==> config.mk <==
export PLATFORM = asap7
export DESIGN_NAME = bin_to_bcd_seq
export DESIGN_NICKNAME = d
export VERILOG_FILES = /design/src/rtl/bin_to_bcd_seq.sv
export SDC_FILE = /design/constraint.sdc
export NUM_CORES = 1
export LEC_CHECK = 0
export CAP_MARGIN = 30
export CORE_MARGIN = 0.5
export CORE_UTILIZATION = 40
export CORNER = WC
export DETAILED_ROUTE_END_ITERATION = 7
export DONT_BUFFER_PORTS = 1
export GPL_TIMING_DRIVEN = 0
export SLEW_MARGIN = 40
export SYNTH_ARGS = -nofsm -noshare
export SYNTH_HDL_FRONTEND = slang
export SYNTH_SLANG_ARGS = --single-unit
==> constraint.sdc <==
# times in ps, capacitances in fF
create_clock -name clk -period 600 [get_ports clk]
set_input_delay 120 -clock clk [delete_from_list [all_inputs] [get_ports clk]]
set_output_delay 120 -clock clk [all_outputs]
set_load 5 [all_outputs]
==> src/rtl/bin_to_bcd_seq.sv <==
// Sequential 14-bit binary to 4-digit packed BCD converter (double dabble).
// One iteration per clock: 14 CONVERT cycles per operand, done pulses once
// per completed conversion, overflow flags operands above 9999.
module bin_to_bcd_seq (
  input  logic        clk,
  input  logic        reset,
  input  logic        start,
  input  logic [13:0] bin,
  output logic        busy,
  output logic        done,
  output logic [15:0] bcd,
  output logic        overflow
);

  typedef enum logic {
    IDLE    = 1'b0,
    CONVERT = 1'b1
  } state_t;

  state_t      state_q, state_d;
  logic [3:0]  cnt_q, cnt_d;
  logic [13:0] op_q, op_d;
  logic [16:0] scr_q, scr_d;
  logic [16:0] adj;
  logic [15:0] bcd_q, bcd_d;
  logic        ovf_q, ovf_d;
  logic        done_q, done_d;

  // Add-3 correction on every scratch nibble >= 5; bit 16 is at most 1 and never needs it
  always_comb begin
    adj = scr_q;
    for (int unsigned i = 0; i < 4; i++) begin
      if (scr_q[4*i +: 4] >= 4'd5) begin
        adj[4*i +: 4] = scr_q[4*i +: 4] + 4'd3;
      end
    end
  end

  // Next-state, datapath update and completion strobe
  always_comb begin
    state_d = state_q;
    cnt_d   = cnt_q;
    op_d    = op_q;
    scr_d   = scr_q;
    bcd_d   = bcd_q;
    ovf_d   = ovf_q;
    done_d  = 1'b0;
    unique case (state_q)
      IDLE: begin
        if (start) begin
          op_d    = bin;
          scr_d   = '0;
          cnt_d   = '0;
          state_d = CONVERT;
        end
      end
      CONVERT: begin
        scr_d = {adj[15:0], op_q[13]};
        op_d  = {op_q[12:0], 1'b0};
        cnt_d = cnt_q + 4'd1;
        if (cnt_q == 4'd13) begin
          // After the last shift a set bit 16 means the operand was >= 10000
          bcd_d   = scr_d[15:0];
          ovf_d   = scr_d[16];
          done_d  = 1'b1;
          cnt_d   = '0;
          state_d = IDLE;
        end
      end
      default: state_d = IDLE;
    endcase
  end

  // State and datapath registers, asynchronously cleared
  always_ff @(posedge clk or posedge reset) begin
    if (reset) begin
      state_q <= IDLE;
      cnt_q   <= '0;
      op_q    <= '0;
      scr_q   <= '0;
      bcd_q   <= '0;
      ovf_q   <= 1'b0;
      done_q  <= 1'b0;
    end else begin
      state_q <= state_d;
      cnt_q   <= cnt_d;
      op_q    <= op_d;
      scr_q   <= scr_d;
      bcd_q   <= bcd_d;
      ovf_q   <= ovf_d;
      done_q  <= done_d;
    end
  end

  assign busy     = (state_q == CONVERT);
  assign done     = done_q;
  assign bcd      = bcd_q;
  assign overflow = ovf_q;

endmodule

==> results.txt, run 1 <==
----------------------------------------------------
[Outcome]
  Status ... completed

[Clock network]
  Clock tree from TritonCTS ... done
  Post-cts hold buffer count ... 1
  CTS Root Cell ... BUFx2
  TritonCTS Buffers ... 5
  Insertion delay to the later sink of the worst-skew pair ... slightly below 90 ps
  Cells resized by post-CTS repair ... 0
  H-tree levels ... 2
  # clock sinks ... 53
  Clock edge transition at the registers on the reported setup and hold paths ... roughly 70 ps
  Max Buffers Root-to-Sink ... 2
  Number of post-CTS setup repair buffers ... 0

[Layout]
  Top library cells by usage in the layout, fill and taps aside ... DFFASRHQNx1 (53), TIEHIx1 (53), NAND2x1 (38), INVx1 (33), OAI21x1 (24)
  Final cell count without fillers ... roughly 420
  Final instance area ... 46.3 µm²
  Antenna cells ... 0
  Proportion of layout cells with a drive suffix above 1 ... approximately a quarter
  Fill cell count ... 558
  Number of nets in the final layout ... about 360
  Area added between synthesis and finish ... 14.7%

[Critical path]
  Crit path max fanout ... 10
  Worst stage delay on the critical path ... 106 ps
  Cell with the largest stage delay on the worst path ... DFFASRHQNx1
  Crit path kind ... reg2out
  Endpoint class of the critical path ... primary output
  Critical Path Source Type ... flop
  Data required time at the worst endpoint ... 480 ps
  Cell breakdown of the critical path ... BUFx6f > INVx1 > BUFx2
  CP Data Arrival Time ... 354 ps

[Die]
  Number of top-level pins ... 36
  Chip Width ... roughly 11 µm
  Initial cell density of the core ... roughly two fifths
  Floorplan die area ... 122 µm²
  Standard-cell row count ... 37
  Height of the die ... 11.0 µm
  Floorplan Core Area ... ~100 µm²

[Global routing]
  First-pass GRT wire length ... roughly 1200 µm
  M2 GRT Util ... 17.7%
  Routing usage on M4 ... under 10%
  Via count of the first global-routing pass ... around 2,500
  GRT M3 Usage ... between 10 and 15%
  Gr ovfl total ... 0
  Total Routing Usage GR ... under 10%
  Highest-utilization routing layer at the global route stage ... M2
  Largest net degree at the start of global routing ... 25

[Timing]
  Tightest Pin Transition ... between 100 and 150 ps
  Final worst path period share ... between 70% and 80%
  Number of max-slew violations in the final report ... 0
  Worst hold margin ... ~32 ps
  Final count of negative-setup-slack endpoints ... 0
  Time the final worst path needs with I/O delays and setup ... 474 ps
  RSZ-0062 raised after global routing ... false
  Final Hold Vio Count ... 0
  Maximum frequency from static timing analysis ... ~2100 MHz
  Total Neg Setup Slack ... 0 ps
  Max Clock Skew ... just over 10 ps
  Slew Limit Headroom ... 64.3%

[Place]
  Final Wtd Congestion ... about 0.52
  Total instance count after detailed placement ... about 400
  Placed wire-length estimate after detailed placement ... a little over 500 µm
  Placed instance area ... roughly 45 µm²
  Port Buffer Count ... 0

[Synth]
  Post-synthesis sequential area ratio ... 49.8%
  Synthesized flop and latch total ... between 50 and 60
  Synth unique cells ... 21
  Adder-cell share of the synthesized area ... 0%
  Gate count of the mapped netlist ... between 200 and 300
  Dominant synthesized flop cell ... DFFASRHQNx1
  Combined area of all synthesized cells ... 40.4 µm²
  Xor/xnor cell area share of the yosys netlist ... 1.59%
  Synth Warn # ... 1
  Fraction of synthesis flops using an asynchronous set or reset pin ... 100%
  Dominant combinational cell family by area after synthesis ... compound AO/OA/AOI/OAI gates
  Post-synthesis area per instance ... 0.145 µm²
  Compound-Gate Fraction of Synth Area ... between 20% and 30%
  Simple-gate share of the synthesized area ... 14.3%

[Power]
  Fraction of power spent switching nets ... 40.2%
  Peak ir drop on the vdd network ... approximately 2.6 mV
  Static leakage power ... between 0.4 and 0.5 µW
  Sequential share of power ... 41.5%
  Total power per unit cell area ... 8530 nW/µm²
  Switching power ... around 160 µW
  P_int ... 236 µW
  Post-route total power ... slightly below 400 µW
  Share of power burned in the clock network ... a little under an eighth
  Combinational power share ... between 40% and 50%

[Detailed routing]
  Number of DRC markers in iteration 0 ... a little over 60
  DRC ... 0
  WL/cell ... between 1.5 and 2 µm
  Number of antenna-violating nets in the routed design ... 0
  Drt total wl ... 711 µm
  Pre-antenna DRT Iters ... 3
  Routed vias ... about 2,600
  Post-detailed-route via-to-cell ratio ... ~6.2

[Job]
  Max-capacitance violation count ... 0

[Min path]
  Worst hold-check path type ... in2async

----------------------------------------------------
## power by group through the flow
stage	Clock (µW)	Combinational, µW	Sequential, µW
6_report	46.6	184	164
5_1_grt	49.9	195	167
4_1_cts	47.7	186	164
3_5_place_dp	0	185	166
3_3_place_gp	0	183	166
2_1_floorplan	0	170	162
## registers in the layout, summed over array words and instances, names as in the netlist
register,flops
op_q,14
busy,1
bcd,16
cnt_q,4
scr_q,16
done,1
overflow,1
## Yosys cell counts, types with 2 or more instances
cell / number / share of area [%]
NAND2x1: 38 / 8.2
OA21x2: 23 / 5.8
AND2x2: 9 / 2.0
BUFx6f: 3 / 1.1
BUFx2: 16 / 2.9
OR4x1: 3 / 0.76
AND3x1: 7 / 1.5
OA211x2: 14 / 4.0
AOI21x1: 12 / 3.5
INVx1: 34 / 3.7
XOR2x2: 4 / 1.6
DFFASRHQNx1: 53 / 50
NOR2x1: 2 / 0.43
AO21x1: 23 / 5.0
OR3x1: 5 / 1.1
AO21x2: 4 / 1.0
OAI21x1: 24 / 6.9
## worst max-delay path, delay by kind of cell, from the launching register on
family | cells | cell delay [ps]
buffers and inverters | 3 | 155
flip-flops | 1 | 106
## stage by stage
stage	setup WS [ps]	utilization [%]
floorplan	237	-
detailed placement	206	45.4
global placement	167	44.9
finish	126	46.4
CTS	121	46.4
global route	107	46.4
## final timing paths
check,startpoint,to,slack (ps),cells after the start
min reg2reg,op_q[11],op_q[12],75,1
max reg2reg,cnt_q[0],bcd[1],220,4
max in group asynchronous,reset,op_q[0],473,3
max,busy,busy,126,3
min,reset,bcd[7],32,2
min in group clk,bin[5],op_q[5],46,3
## routing by layer
metal	vias to the layer above	wire length (µm)	share of wire (%)
M7	-	0	0
M2	1470	299	42
M6	0	0	0
M1	983	-	-
M5	0	21	3.0
M3	93	350	49
M4	27	41	5.8
## cell families after synthesis
| kind of cell | after synthesis |
|---|---|
| DFF | 53 |
| xor gates and xnor gates | 4 |
| buffers and inverters | 55 |
| AOI/OAI and AO/OA | 100 |
| and+or+nand+nor | 65 |
| other | 1 |
## cell type report
cell class                      count  area, µm²  area share (%)
Sequential cell                    53       20.1            43.4
Multi-Input combinational cell    169       17.0            36.7
Tie cell                           53       2.32            5.01
Tap cell                           74       2.16            4.66
Buffer                             20       1.69            3.65
Inverter                           35       1.59            3.43
Clock buffer                        8      0.919            1.98
Timing Repair Buffer                3      0.539            1.16
Note: power is estimated with default switching activity, not from simulation.
==> run 2, diff against run 1 <==
--- a/config.mk
+++ b/config.mk
@@ -5,6 +5,7 @@
 export SDC_FILE = /design/constraint.sdc
 export NUM_CORES = 1
 export LEC_CHECK = 0
+export ABC_AREA = 1
 export CAP_MARGIN = 30
 export CORE_MARGIN = 0.5
 export CORE_UTILIZATION = 40
==> constraint.sdc (replaced) <==
# times in ps, capacitances in fF
create_clock -name clk -period 470 [get_ports clk]
set_input_delay 94 -clock clk [delete_from_list [all_inputs] [get_ports clk]]
set_output_delay 94 -clock clk [all_outputs]
set_load 5 [all_outputs]
==> run 2 against run 1 <==
  * Sequential share of layout area down 1.4 points
  * Wire length down 2.4%
  * Register-to-register slack worse by 130 ps
  * Non-clock buffer count up 11
  * Area after synthesis up 2.1%
==> results.txt, run 2 <==
----------------------------------------------------
[Die]
  Number of top-level pins ... 36 (unchanged)
  Floorplan Core Area ... 101 µm² (+1.1%)
  Floorplan die area ... 124 µm² (+1.9%)
  Height of the die ... 11.1 µm (+0.93%)
  Initial cell density of the core ... 40.8% (+0.39 points)
  Chip Width ... 11.1 µm (+0.93%)
  Standard-cell row count ... 37 (unchanged)

[Place]
  Placed wire-length estimate after detailed placement ... 505 µm (about the same)
  Final Wtd Congestion ... 0.543 (+4.9%)
  Dpl ws ... 97.5 ps (-109 ps)
  Placed instance area ... 46.1 µm² (+1.8%)
  Port Buffer Count ... 0 (unchanged)

[Timing]
  Slew Limit Headroom ... 67.5% (+3.3 points)
  Post-route setup slack ... 92.6 ps (-33.7 ps)
  RSZ-0062 raised after global routing ... false
  Final Hold Vio Count ... 0 (unchanged)
  Final count of negative-setup-slack endpoints ... 0 (unchanged)
  Tightest Pin Transition ... 104 ps (-10.4 ps)
  Final worst path period share ... between 80% and 90%
  Maximum frequency from static timing analysis ... approximately 2600 MHz
  Number of max-slew violations in the final report ... 0 (unchanged)
  Time the final worst path needs with I/O delays and setup ... roughly 380 ps
  Total Neg Setup Slack ... 0 ps (unchanged)
  Max Clock Skew ... 10.8 ps (+0.577 ps)

[Power]
  Peak ir drop on the vdd network ... 3.60 mV (+37%)
  P_int ... 313 µW (+33%)
  Sequential share of power ... 34.8% (-6.7 points)
  Total power per unit cell area ... 12,000 nW/µm² (+41%)
  Fraction of power spent switching nets ... 45.5% (+5.2 points)
  Static leakage power ... 0.404 µW (-5.4%)
  Share of power burned in the clock network ... 8.2% (-3.6 points)
  Switching power ... 262 µW (+65%)
  Combinational power share ... 57.0% (+10 points)

[Detailed routing]
  Length of routed wiring on M2 ... 291 µm (-2.7%)
  WL/cell ... 1.63 µm (-5.1%)
  Routed vias ... 2,588 (+0.58%)
  Number of antenna-violating nets in the routed design ... 0 (unchanged)
  DRC ... 0 (unchanged)
  M4 WL ... 50 µm (+22%)
  Post-detailed-route via-to-cell ratio ... 6.06 (-2.2%)
  Drt total wl ... 694 µm (-2.4%)
  Number of DRC markers in iteration 0 ... 70 (+15%)
  Pre-antenna DRT Iters ... 4 (+1)
  Routed length on M3 ... 335 µm (-4.3%)

[Layout]
  Top library cells by usage in the layout, fill and taps aside ... DFFASRHQNx1 (53), TIEHIx1 (53), INVx1 (51), NAND2x1 (39), OAI21x1 (35)
  Area added between synthesis and finish ... 16.1%
  Number of nets in the final layout ... 370 (+3.6%)
  Antenna cells ... 0 (unchanged)
  Fill cell count ... 541 (-3.0%)
  Proportion of layout cells with a drive suffix above 1 ... 17.8% (-7.7 points)
  Final instance area ... 47.9 µm² (+3.3%)

[Clock network]
  Max Buffers Root-to-Sink ... 2 (unchanged)
  H-tree levels ... 2 (unchanged)
  Clock edge transition at the registers on the reported setup and hold paths ... 65 ps (-5 ps)
  CTS Root Cell ... BUFx2
  Number of post-CTS setup repair buffers ... 0 (unchanged)
  Clock tree from TritonCTS ... done
  TritonCTS Buffers ... 5 (unchanged)
  Insertion delay to the later sink of the worst-skew pair ... 87 ps (-2 ps)
  # clock sinks ... 53 (unchanged)

[Synth]
  Fraction of synthesis flops using an asynchronous set or reset pin ... 100% (unchanged)
  Top post-synthesis cells by count ... DFFASRHQNx1 (53), INVx1 (52), NAND2x1 (39)
  Combined area of all synthesized cells ... 41.2 µm² (+2.1%)
  Post-synthesis area per instance ... 0.149 µm² (+2.4%)
  Gate count of the mapped netlist ... 277 (-0.36%)
  Synth Warn # ... 1 (unchanged)
  Largest area contributor in the synthesized netlist ... DFFASRHQNx1
  Synth unique cells ... 26 (+24%)
  Post-synthesis sequential area ratio ... 48.8% (-1.0 points)
  Top area cells in the synthesized netlist ... DFFASRHQNx1 (49%), OAI21x1 (9.9%), NAND2x1 (8.3%)
  Dominant cell by count in the synthesized netlist ... DFFASRHQNx1
  Synthesized flop and latch total ... 53 (unchanged)
  Dominant synthesized flop cell ... DFFASRHQNx1
  Proportion of netlist area held by the largest area contributor ... 48.8% (-1.0 points)

[Job]
  Max-capacitance violation count ... 0 (unchanged)

[Critical path]
  R2R cell count ... 7 (+3)
  Critical Path Source Type ... flop
  Start point of the critical path ... cnt_q[0]
  Register-to-register setup slack ... 93 ps (-128 ps)
  CP Data Arrival Time ... 437 ps (+84 ps)
  Endpoint of the lowest-slack register-to-register path ... bcd[3]
  Crit path max fanout ... 10 (unchanged)
  Worst R2R Start ... cnt_q[0]
  Data required time at the worst endpoint ... 530 ps (+50 ps)
  Crit path kind ... reg2reg
  Endpoint class of the critical path ... flop

[Outcome]
  Status ... completed

[Global routing]
  Total Routing Usage GR ... 7.36% (-0.18 points)
  First-pass GRT wire length ... 1160 µm (-0.43%)
  Via count of the first global-routing pass ... 2,449 (-1.7%)
  Largest net degree at the start of global routing ... 23 (-8.0%)
  Gr ovfl total ... 0 (unchanged)

[Min path]
  Origin of the worst min-delay path ... start
  Worst hold-check path type ... in2reg
  Hold worst-path end ... scr_q[13]
  Hold Path Depth ... 2

----------------------------------------------------
## run 2: cell types whose count changed in the layout (fill, tap and decap cells not counted), sizes merged, moves of 7 or more
cell,delta
INV,+19
OA211,-14
AO21,-21
BUF,+10
OA21,-23
AO221,+13
OAI21,+11
AND3,-7
AND2,-8
NOR2,+15
## run 2: worst max-delay path, cell delays in order, from the launching register on
cell	delay [ps]
DFFASRHQNx1	132
INVx4	29
NAND2x2	27
NOR2x2	27
NAND2x2	51
BUFx12f	48
NAND2x1	18
OAI21x1	14
## run 2: cells by family after synthesis
family,count (synthesis),share of synthesized area [%]
xor gates and xnor gates,9,3.50
buffers and inverters,71,10.5
DFF,53,48.8
other,1,0.106
AOI/OAI and AO/OA,74,21.9
and+or+nand+nor,69,15.3
## run 2: area by class of cell
type                    count  area, µm²  area share [%]
clock buffers               7      0.612            1.28
plain buffers              17       1.78            3.72
well taps                  74       2.16            4.51
flip-flops and latches     53       20.1            42.0
repair buffers             17       1.56            3.26
tie cells                  53       2.32            4.84
inverters                  54       2.60            5.42
multi-input cells         152       16.7            35.0
## run 2: how the worst max path moves through the flow
stage	slack [ps]	cells after the start	endpoint
2_1_floorplan	119	6	bcd[0]
3_3_place_gp	61	1	scr_q[5]
3_5_place_dp	98	7	bcd[0]
4_1_cts	90	7	overflow
5_1_grt	76	7	overflow
6_report	93	7	bcd[3]
## run 2: per-stage QoR
| step | util (%) | total power [µW] | hold slack (ps) | instances |
|---|---|---|---|---|
| after global routing | 47.4 | 602 | 1.36 | 427 |
| after CTS | 46.6 | 578 | 0.0910 | 415 |
| after floorplan | - | 500 | 78.4 | 329 |
| after detailed placement | 45.7 | 532 | 82.9 | 405 |
| after global placement | 45.2 | 528 | 80.9 | 403 |
| final | 47.4 | 575 | 7.59 | 427 |
## run 2: repair_timing
action                                  4_1_cts  5_1_grt
hold buffers                                  3       12
hold endpoints to repair                     21       12
resized for setup                             0        0
endpoints found under the setup margin        0        0
## run 2: power groups by stage
stage	combinational (µW)	sequential (µW)	clock [µW]
2_1_floorplan	300	200	0
3_3_place_gp	324	204	0
3_5_place_dp	329	203	0
4_1_cts	330	201	48.3
5_1_grt	347	204	51.2
6_report	328	200	47.2
## run 2: routing by layer
metal / vias up / part of all wire, % / GRT usage, %
M6: 0 / 0 / 0
M7: - / 0 / 0
M1: 969 / - / -
M2: 1487 / 42 / 17.2
M5: 0 / 2.4 / 1.56
M3: 111 / 48 / 14.8
M4: 21 / 7.2 / 2.42
==> run 3, diff against run 2 <==
==> constraint.sdc (replaced) <==
# times in ps, capacitances in fF
create_clock -name clk -period 340 [get_ports clk]
set_input_delay 68 -clock clk [delete_from_list [all_inputs] [get_ports clk]]
set_output_delay 68 -clock clk [all_outputs]
set_load 5 [all_outputs]
==> run 3 against run 2 <==
  * Flip-flop and latch count unchanged
  * Clock skew decreased by 1.6 ps
  * Sequential share of layout area decreased by 1.3 points
  * Sequential power increased by 36%
  * First-iteration DRC count decreased by 60%
  * Cell count increased by 4.0%
  * Via count increased by 2.4%
  * Critical endpoint is now bcd[2]
==> results.txt, run 3 (same netlist as run 2, synthesis figures left out) <==
----------------------------------------------------
[Outcome]
  Status ... completed

[Global routing]
  Routing usage on M4 ... 2.09% (-0.33 points)
  Total Routing Usage GR ... 7.29% (-0.073 points)
  Highest-utilization routing layer at the global route stage ... M2
  Gr ovfl total ... 0 (unchanged)
  Largest net degree at the start of global routing ... 25 (+8.7%)
  GRT M3 Usage ... 14.2% (-0.55 points)
  M2 GRT Util ... 18.0% (+0.82 points)
  Via count of the first global-routing pass ... 2,457 (+0.33%)
  First-pass GRT wire length ... 1150 µm (-1.3%)

[Timing]
  Number of max-slew violations in the final report ... 0 (unchanged)
  RSZ-0062 raised after global routing ... false
  Time the final worst path needs with I/O delays and setup ... 331 ps (-46.3 ps)
  Max Clock Skew ... 9.20 ps (-1.59 ps)
  Final count of negative-setup-slack endpoints ... 0 (unchanged)
  Final worst path period share ... 97.4% (+17 points)
  Final Hold Vio Count ... 0 (unchanged)
  Maximum frequency from static timing analysis ... 3020 MHz (+14%)
  Tightest Pin Transition ... 111 ps (+6.67 ps)
  Slew Limit Headroom ... 65.5% (-2.1 points)
  Total Neg Setup Slack ... 0 ps (unchanged)

[Clock network]
  CTS Root Cell ... BUFx2
  # clock sinks ... 53 (unchanged)
  Insertion delay to the later sink of the worst-skew pair ... 87 ps (about the same)
  Clock tree from TritonCTS ... done
  Clock edge transition at the registers on the reported setup and hold paths ... 73 ps (+7 ps)
  Max Buffers Root-to-Sink ... 2 (unchanged)
  H-tree levels ... 2 (unchanged)
  TritonCTS Buffers ... 5 (unchanged)

[Job]
  Max-capacitance violation count ... 0 (unchanged)

[Detailed routing]
  Number of DRC markers in iteration 0 ... 28 (-60%)
  WL/cell ... 1.59 µm (-1.9%)
  Routed vias ... 2,651 (+2.4%)
  Number of antenna-violating nets in the routed design ... 0 (unchanged)
  DRC ... 0 (unchanged)
  Drt total wl ... 708 µm (+2.0%)
  Pre-antenna DRT Iters ... 4 (unchanged)
  Post-detailed-route via-to-cell ratio ... 5.97 (-1.5%)

[Power]
  Peak ir drop on the vdd network ... 5.31 mV (+47%)
  Static leakage power ... 0.429 µW (+6.1%)
  Post-route total power ... 810 µW (+41%)
  Total power per unit cell area ... 16,400 nW/µm² (+36%)

[Die]
  Floorplan die area ... 124 µm² (unchanged)
  Number of top-level pins ... 36 (unchanged)
  Initial cell density of the core ... 40.8% (unchanged)
  Chip Width ... 11.1 µm (unchanged)
  Floorplan Core Area ... 101 µm² (unchanged)
  Standard-cell row count ... 37 (unchanged)
  Height of the die ... 11.1 µm (unchanged)

[Place]
  Placed wire-length estimate after detailed placement ... 489 µm (-3.2%)
  Placed instance area ... 46.3 µm² (+0.44%)
  Final Wtd Congestion ... 0.530 (-2.5%)
  Port Buffer Count ... 0 (unchanged)

[Critical path]
  Data required time at the worst endpoint ... 399 ps (-131 ps)
  CP Data Arrival Time ... 390 ps (-47 ps)
  Critical Path Source Type ... flop
  Crit path max fanout ... 10 (unchanged)
  Endpoint class of the critical path ... flop
  Crit path kind ... reg2reg

[Layout]
  Area added between synthesis and finish ... 19.9%
  Number of nets in the final layout ... 386 (+4.3%)
  Final instance area ... 49.4 µm² (+3.2%)
  Proportion of layout cells with a drive suffix above 1 ... 22.2% (+4.3 points)
  Utilization after layout ... 49.0% (+1.5 points)
  Antenna cells ... 0 (unchanged)
  Top library cells by usage in the layout, fill and taps aside ... DFFASRHQNx1 (53), TIEHIx1 (53), INVx1 (51), BUFx2 (46), NAND2x1 (37)
  Fill cell count ... 540 (-0.18%)

[Min path]
  Worst hold-check path type ... in2reg

----------------------------------------------------
[run 3: changes by cell type in the layout (fill, tap and decap cells not counted), sizes merged]
cell and delta:
INV +1, BUF +16
[run 3: path summary, 6_finish.rpt]
check,cells after the start,endpoint,slack (ps),start
max,7,bcd[2],9,cnt_q[0]
min reg2reg,1,cnt_q[3],78,cnt_q[3]
min in group asynchronous,4,cnt_q[1],30,reset
min,2,op_q[8],6,bin[8]
max in group asynchronous,4,op_q[2],256,reset
max reg2reg,7,bcd[2],9,cnt_q[0]
[run 3: worst max-delay path, stage by stage (launching register included)]
cell         delay (ps)
DFFASRHQNx1         117
INVx4                24
NAND2x2              26
NOR2x2               23
NAND2x2              37
BUFx12f              41
NAND2x1              18
OAI21x1              14
[run 3: through the flow]
stage               setup WS, ps  hold WS, ps  instances
floorplan                  -7.40         78.4        329
detailed placement         -29.4         54.1        405
finish                      8.94         6.08        444
global placement           -44.0         80.1        403
CTS                         7.76         2.39        435
global route               0.462       0.0562        444
[run 3: what timing repair did]
| action | CTS | global route |
|---|---|---|
| resized for setup | 0 | 1 |
| setup buffers | 4 | 0 |
| endpoints found under the hold margin | 71 | 22 |
| hold buffers | 18 | 9 |
| pin swaps | 1 | 1 |
| endpoints found under the setup margin | 18 | 6 |
[run 3: area by class of cell]
| class | count | area, µm² | share of cell area [%] |
|---|---|---|---|
| flip-flops and latches | 53 | 20.1 | 40.7 |
| multi-input cells | 152 | 16.9 | 34.1 |
| repair buffers | 33 | 2.89 | 5.84 |
| inverters | 54 | 2.60 | 5.25 |
| tie cells | 53 | 2.32 | 4.69 |
| well taps | 74 | 2.16 | 4.37 |
| plain buffers | 17 | 1.81 | 3.66 |
| clock buffers | 7 | 0.612 | 1.24 |
| clock inverters | 1 | 0.0729 | 0.148 |
[run 3: per-layer routing]
layer,up-vias,routed length (µm)
M7,-,0
M6,0,0
M5,0,12
M4,19,54
M3,120,348
M2,1510,293
M1,1002,-
[run 3: where the power goes]
| group | total (µW) | switching [µW] | internal, µW |
|---|---|---|---|
| clock network | 67.7 | 44.7 | 23.0 |
| registers | 272 | 36.9 | 235 |
| logic | 469 | 285 | 184 |
| total | 810 | 367 | 442 |
